[src/rtl/load_unit.sv]
// Load unit: issues one word read per load request, then aligns and extends the
// selected byte/half/word into rd_data. Illegal or misaligned requests and stalls abort via ERR.
module load_unit #(
   parameter int unsigned REG_LEN = 32,
   parameter int unsigned TIMEOUT = 255
) (
   input  logic               clk,
   input  logic               rst,
   input  logic               ld_req,
   input  logic [2:0]         ld_type,
   input  logic [REG_LEN-1:0] ld_addr,
   output logic               busy,
   output logic               mem_req,
   output logic [REG_LEN-1:0] mem_addr,
   input  logic               mem_gnt,
   input  logic               mem_rvalid,
   input  logic [REG_LEN-1:0] mem_rdata,
   output logic [REG_LEN-1:0] rd_data,
   output logic               rd_valid,
   output logic               ld_err
);

   typedef enum logic [2:0] {StIdle, StReq, StWait, StResp, StErr} state_e;

   localparam logic [2:0] LdB  = 3'b000;
   localparam logic [2:0] LdH  = 3'b001;
   localparam logic [2:0] LdW  = 3'b010;
   localparam logic [2:0] LdBu = 3'b100;
   localparam logic [2:0] LdHu = 3'b101;

   state_e             state_q, state_d;
   logic [2:0]         type_q, type_d;
   logic [1:0]         off_q, off_d;
   logic [REG_LEN-1:0] addr_q, addr_d;
   logic [REG_LEN-1:0] rd_data_q, rd_data_d;
   logic [7:0]         cnt_q, cnt_d;

   logic               type_ok;
   logic               aligned;
   logic               timeout_hit;
   logic [7:0]         byte_sel;
   logic [15:0]        half_sel;
   logic [REG_LEN-1:0] load_result;

   always_comb begin
      type_ok = 1'b0;
      aligned = 1'b1;
      case (ld_type)
         LdB, LdBu: type_ok = 1'b1;
         LdH, LdHu: begin
            type_ok = 1'b1;
            aligned = ~ld_addr[0];
         end
         LdW: begin
            type_ok = 1'b1;
            aligned = (ld_addr[1:0] == 2'b00);
         end
         default: type_ok = 1'b0;
      endcase
   end

   // Abort on the cycle whose increment would make the counter reach TIMEOUT.
   assign timeout_hit = ({1'b0, cnt_q} + 9'd1) == 9'(TIMEOUT);

   always_comb begin
      byte_sel = 8'h00;
      case (off_q)
         2'd0: byte_sel = mem_rdata[7:0];
         2'd1: byte_sel = mem_rdata[15:8];
         2'd2: byte_sel = mem_rdata[23:16];
         2'd3: byte_sel = mem_rdata[31:24];
         default: byte_sel = 8'h00;
      endcase
      half_sel = off_q[1] ? mem_rdata[31:16] : mem_rdata[15:0];
      case (type_q)
         LdB:     load_result = {{(REG_LEN-8){byte_sel[7]}}, byte_sel};
         LdBu:    load_result = {{(REG_LEN-8){1'b0}}, byte_sel};
         LdH:     load_result = {{(REG_LEN-16){half_sel[15]}}, half_sel};
         LdHu:    load_result = {{(REG_LEN-16){1'b0}}, half_sel};
         default: load_result = mem_rdata;
      endcase
   end

   always_comb begin
      state_d   = state_q;
      type_d    = type_q;
      off_d     = off_q;
      addr_d    = addr_q;
      rd_data_d = rd_data_q;
      cnt_d     = cnt_q;
      unique case (state_q)
         StIdle: begin
            if (ld_req) begin
               if (type_ok && aligned) begin
                  state_d = StReq;
                  type_d  = ld_type;
                  off_d   = ld_addr[1:0];
                  addr_d  = {ld_addr[REG_LEN-1:2], 2'b00};
                  cnt_d   = 8'd0;
               end else begin
                  state_d = StErr;
               end
            end
         end
         StReq: begin
            cnt_d = cnt_q + 8'd1;
            if (mem_gnt) begin
               state_d = StWait;
            end else if (timeout_hit) begin
               state_d = StErr;
            end
         end
         StWait: begin
            cnt_d = cnt_q + 8'd1;
            if (mem_rvalid) begin
               rd_data_d = load_result;
               state_d   = StResp;
            end else if (timeout_hit) begin
               state_d = StErr;
            end
         end
         StResp:  state_d = StIdle;
         StErr:   state_d = StIdle;
         default: state_d = StIdle;
      endcase
   end

   always_ff @(posedge clk) begin
      if (rst) begin
         state_q   <= StIdle;
         type_q    <= 3'b000;
         off_q     <= 2'b00;
         addr_q    <= '0;
         rd_data_q <= '0;
         cnt_q     <= 8'd0;
      end else begin
         state_q   <= state_d;
         type_q    <= type_d;
         off_q     <= off_d;
         addr_q    <= addr_d;
         rd_data_q <= rd_data_d;
         cnt_q     <= cnt_d;
      end
   end

   assign busy     = (state_q != StIdle);
   assign mem_req  = (state_q == StReq);
   assign mem_addr = addr_q;
   assign rd_data  = rd_data_q;
   assign rd_valid = (state_q == StResp);
   assign ld_err   = (state_q == StErr);

endmodule

[config.mk]
export PLATFORM = ihp-sg13g2
export DESIGN_NAME = load_unit
export DESIGN_NICKNAME = d
export VERILOG_FILES = /design/src/rtl/load_unit.sv
export SDC_FILE = /design/constraint.sdc
export NUM_CORES = 1
export LEC_CHECK = 0
export ABC_AREA = 1
export BUFFER_PORTS_ARGS = -buffer_cell sg13g2_buf_4
export CAP_MARGIN = 20
export CORE_ASPECT_RATIO = 0.6
export CORE_MARGIN = 35
export CORE_UTILIZATION = 35
export DETAILED_ROUTE_END_ITERATION = 16
export MAX_ROUTING_LAYER = Metal4
export PLACE_DENSITY = 0.67
export RECOVER_POWER = 50
export SLEW_MARGIN = 20
export SYNTH_ARGS = -nofsm -noshare
export SYNTH_HDL_FRONTEND = slang
export SYNTH_SLANG_ARGS = --single-unit
[constraint.sdc]
create_clock -name clk -period 2.5 [get_ports clk]
set_input_delay 0.125 -clock clk [delete_from_list [all_inputs] [get_ports clk]]
set_output_delay 0.125 -clock clk [all_outputs]
set_load 0.05 [all_outputs]
# Word-level counts from Yosys, hierarchy flattened
# Index checks and enable logic that the tools add are counted.
dict set report word_totals {
  regBits 78
  inputBits 72
  out_inout_bits 68
  wordCells 54
}
dict set report op_classes {
  add_sub_neg 2
  eq_ne 17
  mux 14
  bitwise 1
  reduce_logical 14
}
# cell n
set ops {}
lappend ops {{32-bit one-hot mux with 4 select lines} 1}
lappend ops {{8-bit one-hot mux with 4 select lines} 1}
lappend ops {{16-bit 2-to-1 mux} 1}
lappend ops {{8-bit 2-to-1 mux} 2}
lappend ops {{8-bit one-hot mux with 2 select lines} 1}
lappend ops {{3-bit equality test, second input constant} 5}
lappend ops {{3-bit 2-to-1 mux} 5}
lappend ops {{8-bit by 1-bit adder with 9-bit output, second input constant} 1}
lappend ops {{3-bit by 1-bit equality test with 1-bit output, second input constant} 3}
lappend ops {{3-bit by 2-bit equality test with 1-bit output, second input constant} 3}
lappend ops {{9-bit by 8-bit equality test with 1-bit output, second input constant} 1}
lappend ops {{3-bit zero test} 3}
lappend ops {{3-bit one-hot mux with 3 select lines} 1}
lappend ops {{8-bit by 1-bit adder with 8-bit output, second input constant} 1}
lappend ops {{3-bit AND reduction} 2}
lappend ops {{5-bit OR reduction} 1}
lappend ops {{2-bit equality test, second input constant} 2}
lappend ops {{2-bit zero test} 2}
lappend ops {{2-bit inequality test, second input constant} 2}
lappend ops {{2-bit OR reduction} 2}
lappend ops {{3-bit nonzero test} 1}
lappend ops {{2-bit by 1-bit equality test with 1-bit output, second input constant} 1}
lappend ops {{1-bit one-hot mux with 2 select lines} 1}
lappend ops {{2-bit AND reduction} 1}
lappend ops {{other kinds (4)} 4}

# Depth between registers and ports, before layout
# Gate-level depths: netlist of the first run.
dict set report depth {
  depth_word 7
  ltp_mapped 10
  ltp_nobuf 9
}

# Least setup slack after synthesis of the first run
# No wires, ideal clock.
dict set report synth_timing {
  kind {reg-to-reg}
  from {reg off_q[1]}
  to {reg rd_data_q[21], in the netlist rd_data[21]}
  setup_ps 124
  arrival_time_ps 938
  t_required_ps 2376
  path_slack_ps 1438
  path_stages_with_launch 9
  path_buffers 2
  period_less_slack_ps 1062
  path_cell_list {dfrbpq_1 -> o21ai_1 -> nor2_1 -> nor2_2 -> nand3_1 -> buf_8 -> nor2b_2 -> buf_8 -> a21oi_2}
}
dict set report synth_via {
  elab_chain_len 3
  elab_cells_between_ends 7
  cone_classes {3 x eq/ne; 3 x mux; 1 x reduce/logical}
}
# element line
set synth_lines {}
lappend synth_lines {{from (decl)} 33} ;# logic [1:0] off_q, off_d;
lappend synth_lines {{from (signal assigned)} 132} ;# off_q <= 2'b00;
lappend synth_lines {{from (signal assigned)} 139} ;# off_q <= off_d;
lappend synth_lines {{2-bit equality test, or another cell as far along} 67} ;# case (off_q)
lappend synth_lines {{8-bit one-hot mux with 4 select lines} 67}
lappend synth_lines {{32-bit one-hot mux with 4 select lines *} 75} ;# case (type_q)
lappend synth_lines {{to (signal assigned)} 141} ;# rd_data_q <= rd_data_d;
lappend synth_lines {{to (decl)} 35} ;# logic [REG_LEN-1:0] rd_data_q, rd_data_d;
# Mark *: on every way between the ends. The rest lies on a longest branch, timed or not.
# A chain may end at the register's enable or synchronous reset.

# Worst setup path after layout of the first run
dict set report layout_timing {
  from {reg state_q[1]}
  to {reg rd_data_q[30], in the netlist rd_data[30]}
}
dict set report layout_via {
  elab_chain_len 2
}
# element line
set layout_lines {}
lappend layout_lines {{from (decl)} 31} ;# state_e state_q, state_d;
lappend layout_lines {{from (signal assigned)} 130} ;# state_q <= StIdle;
lappend layout_lines {{from (signal assigned)} 137} ;# state_q <= state_d;
lappend layout_lines {{3-bit by 2-bit equality test with 1-bit output} 91} ;# unique case (state_q)
lappend layout_lines {{2-bit AND reduction (no source line)} --}
# No other way between the ends.

==> results.tsv, run 1 <==
metric	value	unit
status	finished, violations left	
failing checks	max-fanout violations	
Rows	28	
CP Class	reg2reg	
final setup fails	0	
WL final	19900	um
cell area after synthesis	7170	um2
IO buf count	137	
Die ar.	46100	um2
Register Area	3820	um2
worst slew pin tran	313	ps
initial antenna violation count	0	
root cell of the clock tree	buf_8	
DR DRC count	0	
DR vias	3721	
RSZ-0062 raised after global routing	false	
H-tree Lvls	4	
maximum VDD drop	5.83	mV
R2R cell count	9	
CTS tree	built	
#FFs+latches synth	78	
CP Cell Sequence	inv_1 -> nor3_2 -> inv_1 -> nor2_2 -> buf_1 -> buf_1 -> buf_1 -> o21ai_1 -> a21oi_2	
slowest stage cell, crit path	buf_1	
largest net degree at the start of global routing	17	
reg2reg setup slack	930	ps
most common cell after layout, fill and taps aside	buf_1	
Fmax	636	MHz
Final nets	769	
first-pass GRT wire length	29500	um
grt Metal2 use	14.6	%
grt peak-use layer	Metal2	
LEAKAGE	656	nW
Multi-input gate area	2710	um2
Seq/Total Area, Yosys	53.3	%
Final min period	1570	ps
Hold Fails Final Rpt	0	
Ports	140	
Syn Inst Count	452	
Core Area	19500	um2
most used cell, CP	buf_1	
total CTS buffers	17	
Vias/cell	5.34	
Pwr Density	361	nW/um2
CP peak stage delay	230	ps
Metal4 Usage GRT	0	%
WP data required	2670	ps
Die Y	181	um
RePlAce Congestion	0.652	
Die W	255	um
share of cells above drive strength 1	16.4	%
most frequent cells in the layout	102 x buf_1, 85 x a21oi_1, 78 x dfrbpq_1, 78 x tiehi, 71 x buf_4	
DRT iter0 DRCs	208	
DRT Pass-1 Iters	4	
Setup Skew	4.03	ps
worst hold path type	in2reg	
Longest Clk Path Bufs	2	
crit start category	register	
Final period util	62.9	%
Synth cell types	28	
Hold Path Depth	3	
layout overhead on the synthesized area	39.2	%
Worst setup EP type	register	
setup TNS	0	ps
Clk Latency, worst-skew pair	290	ps
remaining global-route overflow	0	
Relative slew margins	87.5	%
All-Layer GR Usage	7.85	%
Place WS	945	ps
Routed Antenna Nets	0	
DR WL/cell	28.5	um
Max Fanout on Critical Path	8	
hpwl dp	17100	um
largest area contributor in the synthesized netlist	dfrbpq_1	
Syn Area/Cell	15.9	um2
Synth area leaders	dfrbpq_1 53%, a21oi_1 11%, o21ai_1 8.6%	
Initial Util	36.8	%
grt Metal3 use	8.72	%
vias in the first global route	4021	
Synth warnings	1	
Setup WS post-layout	928	ps
postcts setup bufs	0	
max-fanout violation count	1	
Max-Cap Viols	0	
max-slew violations	0	
Reg clk slew, reported paths	30	ps
CP arrival	1740	ps
Clock Sinks	78	
Tapcell Cnt	0	
antenna diode count	0	
filler cell count	1139	
Synth top area share	53.3	%
[kinds of logic (layout without fill, tap and decap cells)]
family | count (synthesis) | count (layout) | synth area share [%]
simple gates | 108 | 108 | 13.2
other cells | 2 | 80 | 0.202
buf+inv | 82 | 249 | 8.60
compound gates | 182 | 182 | 24.8
flops | 78 | 78 | 53.3
[critical path, delay by kind of cell, from the launching register on]
| kind | cells | cell delay, ps |
|---|---|---|
| AO/OA/AOI/OAI | 2 | 170 |
| flip-flops | 1 | 210 |
| buffers and inverters | 5 | 800 |
| AND/OR/NAND/NOR | 2 | 260 |
[state kept, by name (all words and copies together), names as in the netlist]
signal / cells
mem_addr: 30
type_q: 3
off_q: 2
rd_data: 32
state_q: 3
cnt_q: 8
[path summary, 6_finish.rpt]
kind,end,startpoint
worst max-delay path,rd_data[30],state_q[1]
worst min-delay path,mem_addr[5],ld_addr[5]
worst max register to register,rd_data[30],state_q[1]
worst min register to register,mem_addr[5],mem_addr[5]
[per-layer routing]
metal / vias up / routed length [um]
Metal3: 41 / 8230
Metal5: - / 0
Metal2: 1663 / 11500
Metal4: 0 / 155
Metal1: 2017 / -
[Yosys cell counts]
cell      number
a21oi_2       11
nor2b_2        2
nand2_1       27
nor3_2         4
tiehi          1
nand2_2        2
dfrbpq_1      78
nor2_2         5
buf_2          8
nand2b_1       3
nor3_1        13
nor2b_1       16
nor2_1        24
buf_4          6
a22oi_1        8
inv_1         49
buf_8          3
a21oi_1       85
and3_1         1
buf_1         10
nand3_1        8
nand4_1        3
a21o_1         2
a221oi_1       8
tielo          1
inv_4          1
inv_2          5
o21ai_1       68
[per-stage QoR]
step | utilization (%) | cell area [um2] | std cells | power, mW | hold slack (ps)
after CTS | 53.6 | 10500 | 696 | 3.67 | 0.120
after floorplan | - | 7740 | 530 | 2.10 | 178
after global routing | 51.2 | 9980 | 697 | 3.72 | 16.2
after global placement | 49.7 | 9690 | 676 | 2.28 | 277
after detailed placement | 49.7 | 9690 | 676 | 2.29 | 281
final | 51.2 | 9980 | 697 | 3.60 | 39.3
[cell type report]
type | count | share of cell area (%)
multi-input combinational | 290 | 27.2
tie | 80 | 5.82
clock inverter | 2 | 0.109
sequential | 78 | 38.3
clock buffer | 17 | 7.51
inverter | 55 | 3.07
timing repair buffer | 175 | 18.1
[where the power goes]
group,total [mW],switching (mW),internal (mW)
combinational,0.430,0.292,0.138
clock,1.37,0.413,0.958
sequential,1.80,0.0260,1.78
[repair_timing]
item | 4_1_cts | 5_1_grt
resized for setup | 0 | 0
hold buffers | 1 | 1
setup endpoints to repair | 0 | 0
endpoints found under the hold margin | 4 | 1
No activity file was read; power rests on OpenSTA's default activity.
==> inputs of run 2 (changes only) <==
- clock period: 2.5 -> 1.59 ns (I/O delays scaled with it)
==> results.tsv, run 2 (synthesized netlist as in run 1, its figures left out) <==
metric	value	unit	change
Relative slew margins	87.7	%	+0.20 points
Longest Clk Path Bufs	2		unchanged
RSZ-0062 raised after global routing	false		
final setup fails	0		unchanged
Worst setup EP type	register		
Tapcell Cnt	0		unchanged
vias in the first global route	4119		+2.4%
Die W	255	um	unchanged
All-Layer GR Usage	8.22	%	+0.37 points
grt Metal3 use	9.19	%	+0.48 points
Max-Cap Viols	0		unchanged
first-pass GRT wire length	30400	um	+3.1%
worst slew pin tran	308	ps	-5.12 ps
crit start category	register		
grt Metal2 use	15.2	%	+0.61 points
Core Area	19500	um2	unchanged
total CTS buffers	17		unchanged
post_cts resized	0		unchanged
Metal4 Usage GRT	0	%	unchanged
Power Total	5.71	mW	+58%
R2R cell count	9		unchanged
antenna diode count	0		unchanged
remaining global-route overflow	0		unchanged
WP data required	1770	ps	-900 ps
LEAKAGE	635	nW	-3.2%
hpwl dp	17400	um	+1.9%
share of cells above drive strength 1	16.2	%	-0.19 points
most common cell after layout, fill and taps aside	buf_1		
Ports	140		unchanged
Rows	28		unchanged
Fmax	702	MHz	+10%
Reg clk slew, reported paths	30	ps	about the same
DRT iter0 DRCs	210		+0.96%
max-fanout violation count	1		unchanged
DR DRC count	0		unchanged
worst hold path type	in2reg		
DR WL/cell	28.1	um	-1.5%
initial antenna violation count	0		unchanged
maximum VDD drop	5.47	mV	-6.1%
IO buf count	137		unchanged
Routed Antenna Nets	0		unchanged
Hold Fails Final Rpt	0		unchanged
status	finished, violations left		
Multi-input gate area	2710	um2	unchanged
CTS tree	built		
filler cell count	1102		-3.2%
Largest register FFs	32		unchanged
Clock Sinks	78		unchanged
CP Class	reg2reg		
DRT Pass-1 Iters	4		unchanged
Vias/cell	5.32		-0.31%
Clk Latency, worst-skew pair	300	ps	about the same
largest net degree at the start of global routing	17		unchanged
failing checks	max-fanout violations		
max-slew violations	0		unchanged
WL final	20700	um	+4.0%
RePlAce Congestion	0.648		-0.52%
layout overhead on the synthesized area	47.0	%	
Die ar.	46100	um2	unchanged
Register Area	3820	um2	unchanged
DR vias	3917		+5.3%
Pwr Density	542	nW/um2	+50%
most frequent cells in the layout	108 x buf_1, 85 x a21oi_1, 78 x dfrbpq_1, 78 x tiehi, 73 x buf_4		
Setup Skew	5.65	ps	+1.63 ps
Final period util	89.6	%	+27 points
CP arrival	1600	ps	-140 ps
Post-CTS Hold Fix Bufs	30		+29
Initial Util	36.8	%	unchanged
root cell of the clock tree	buf_8		
Die Y	181	um	unchanged
Hold Path Depth	3		unchanged
postcts setup bufs	0		unchanged
H-tree Lvls	4		unchanged
grt peak-use layer	Metal2		
setup TNS	0	ps	unchanged
Max Fanout on Critical Path	5		-3
Final nets	808		+5.1%
Final min period	1420	ps	-148 ps
[run 2: cell types whose count changed in the layout (fill, tap and decap cells not counted), sizes merged]
cell / change
dlygate4sd3: +28
buf: +11
[run 2: metrics by stage]
step	cell area, um2	utilization, %	worst slack [ps]	instances	hold WS (ps)
final	10500	54.0	166	736	17.5
after detailed placement	9780	50.1	275	687	241
after global routing	10500	54.0	28.7	736	5.80
after floorplan	7740	-	528	530	132
after CTS	11000	56.6	187	736	2.07
after global placement	9780	50.1	334	687	242
[run 2: layer usage]
layer	share of wire, %	up-vias	routed length (um)
Metal5	0	-	0
Metal4	1.0	0	209
Metal3	42	55	8750
Metal2	57	1769	11700
Metal1	-	2093	-
[run 2: worst paths after layout]
| kind | slack [ps] | from | to |
|---|---|---|---|
| worst max-delay path | 170 | cnt_q[0] | state_q[1] |
| worst min-delay path | 20 | ld_addr[26] | mem_addr[26] |
| worst max register to register | 170 | cnt_q[0] | state_q[1] |
| worst min register to register | 280 | mem_addr[22] | mem_addr[22] |
[run 2: final cells by class]
type,instances,area share (%)
Clock buffer,17,7.11
Clock inverter,2,0.103
Inverter,55,2.94
Multi-Input combinational cell,290,25.7
Sequential cell,78,36.2
Tie cell,80,5.51
Timing Repair Buffer,214,22.4
[run 2: power by group]
part           internal, mW  total (mW)  switching [mW]
clock network          1.51        2.14           0.633
registers              2.79        2.84          0.0426
logic                 0.260       0.733           0.473
total                  4.56        5.71            1.15
[run 2: worst max-delay path, cell delays in order (launching register included)]
cell and delay, ps:
dfrbpq_1 220, nand2_1 110, nor2_2 120, nand3_1 180, nand2_1 60, nand2_1 70, nand3_1 50, nand2_1 60
a21oi_1 70, dlygate4sd3_1 360
==> inputs of run 3 (changes only) <==
- CELL_PAD_IN_SITES_DETAIL_PLACEMENT: not set -> 0
- CELL_PAD_IN_SITES_GLOBAL_PLACEMENT: not set -> 1
- PLACE_DENSITY: 0.67 -> not set
- PLACE_DENSITY_LB_ADDON: not set -> 0.3
==> results.tsv, run 3 (synthesized netlist as in run 1, its figures left out) <==
metric	value	unit	change
H-tree Lvls	4		unchanged
post_cts resized	0		unchanged
Die ar.	46100	um2	unchanged
All-Layer GR Usage	8.50	%	+0.28 points
total CTS buffers	17		unchanged
CTS tree	built		
RePlAce Congestion	0.659		+1.7%
Relative slew margins	88.7	%	+1.0 points
DR vias	3895		-0.56%
Die W	255	um	unchanged
DRT Pass-1 Iters	4		unchanged
RSZ-0062 raised after global routing	false		
Final min period	1410	ps	-14.8 ps
Clock Sinks	78		unchanged
Ports	140		unchanged
Tapcell Cnt	0		unchanged
WP data required	1770	ps	about the same
max-slew violations	0		unchanged
worst hold path type	in2reg		
DP Area	9790	um2	about the same
largest net degree at the start of global routing	17		unchanged
remaining global-route overflow	0		unchanged
setup TNS	0	ps	unchanged
DR DRC count	0		unchanged
filler cell count	1101		-0.091%
WL final	21400	um	+3.5%
Setup Skew	10.6	ps	+4.94 ps
Routed Antenna Nets	0		unchanged
IO buf count	137		unchanged
Final period util	88.6	%	-0.93 points
DR WL/cell	28.9	um	+3.0%
maximum VDD drop	6.51	mV	+19%
CP peak stage delay	370	ps	about the same
layout overhead on the synthesized area	48.3	%	
Longest Clk Path Bufs	2		unchanged
Hold Fails Final Rpt	0		unchanged
antenna diode count	0		unchanged
initial antenna violation count	0		unchanged
Clk Latency, worst-skew pair	300	ps	about the same
worst slew pin tran	282	ps	-26.1 ps
Worst setup EP type	register		
Pwr Density	541	nW/um2	-0.15%
Vias/cell	5.26		-1.1%
cell family with most CP delay	simple AND/OR/NAND/NOR gates		
CP Cell Sequence	nand2_1 -> nor2_2 -> nand3_1 -> nand2_1 -> nand2_1 -> nand3_1 -> nand2_1 -> a21oi_1 -> dlygate4sd3_1		
postcts setup bufs	0		unchanged
Register Area	3820	um2	unchanged
most frequent cells in the layout	105 x buf_1, 85 x a21oi_1, 78 x dfrbpq_1, 78 x tiehi, 75 x buf_4		
most used cell, CP	nand2_1		
Largest register FFs	32		unchanged
failing checks	max-fanout violations		
status	finished, violations left		
Initial Util	36.8	%	unchanged
Final nets	812		+0.50%
final setup fails	0		unchanged
root cell of the clock tree	buf_8		
hpwl dp	17800	um	+2.7%
slowest stage cell, crit path	dlygate4sd3_1		
Fmax	710	MHz	+1.1%
Multi-input gate area	2710	um2	+0.13%
vias in the first global route	4263		+3.5%
Max Fanout on Critical Path	5		unchanged
share of cells above drive strength 1	16.4	%	+0.18 points
most common cell after layout, fill and taps aside	buf_1		
max-fanout violation count	1		unchanged
Reg clk slew, reported paths	30	ps	about the same
DRT iter0 DRCs	164		-22%
Buf+Inv Stages, Crit Path	1		unchanged
first-pass GRT wire length	31300	um	+2.8%
LEAKAGE	627	nW	-1.3%
post-route cell area	10600	um2	+0.93%
crit start category	register		
CP arrival	1590	ps	about the same
Rows	28		unchanged
Core Area	19500	um2	unchanged
CP Class	reg2reg		
Die Y	181	um	unchanged
Max-Cap Viols	0		unchanged
run 3: report_power, final:
group | switching [mW] | internal [mW]
Combinational | 0.476 | 0.271
Sequential | 0.0412 | 2.79
Clock | 0.663 | 1.51
Total | 1.18 | 4.57
run 3: metal layers:
metal	wire [um]	part of all wire, %	vias to the layer above	GRT usage [%]
Metal1	-	-	2100	-
Metal2	11200	52	1763	14.5
Metal3	9880	46	32	10.5
Metal4	323	1.5	0	0
Metal5	0	0	-	-
run 3: worst paths after layout:
path                startpoint      endpoint  slack, ps  cells past startpoint
setup / recovery      cnt_q[0]    state_q[1]        180                      9
hold / removal     ld_addr[24]  mem_addr[24]         10                      3
setup reg to reg      cnt_q[0]    state_q[1]        180                      9
hold reg to reg   mem_addr[11]  mem_addr[11]        280                      2
run 3: worst reg2reg max path, stage by stage, from the launching register on:
cell           delay [ps]
dfrbpq_1              220
nand2_1               110
nor2_2                130
nand3_1               170
nand2_1                70
nand2_1                70
nand3_1                50
nand2_1                50
a21oi_1                60
dlygate4sd3_1         370
run 3: what timing repair did:
action,in CTS,in global routing
setup endpoints to repair,0,0
hold endpoints to repair,38,1
hold buffers,35,1
run 3: final cells by class:
cell class                 instances  share of cell area [%]
sequential                        78                    35.9
multi-input combinational        290                    25.5
timing repair buffer             218                    23.1
clock buffer                      17                    7.04
tie                               80                    5.46
inverter                          55                    2.90
clock inverter                     2                   0.102
run 3: per-stage QoR:
step / utilization [%] / std cells / worst slack, ps / hold slack, ps / power (mW)
after detailed placement: 50.2 / 685 / 239 / 244 / 3.62
final: 54.5 / 740 / 181 / 13.6 / 5.76
after global routing: 54.5 / 740 / 90.7 / 3.27 / 5.97
after CTS: 57.0 / 739 / 185 / 1.35 / 5.87
after global placement: 50.2 / 685 / 284 / 243 / 3.61
after floorplan: - / 530 / 528 / 132 / 3.30
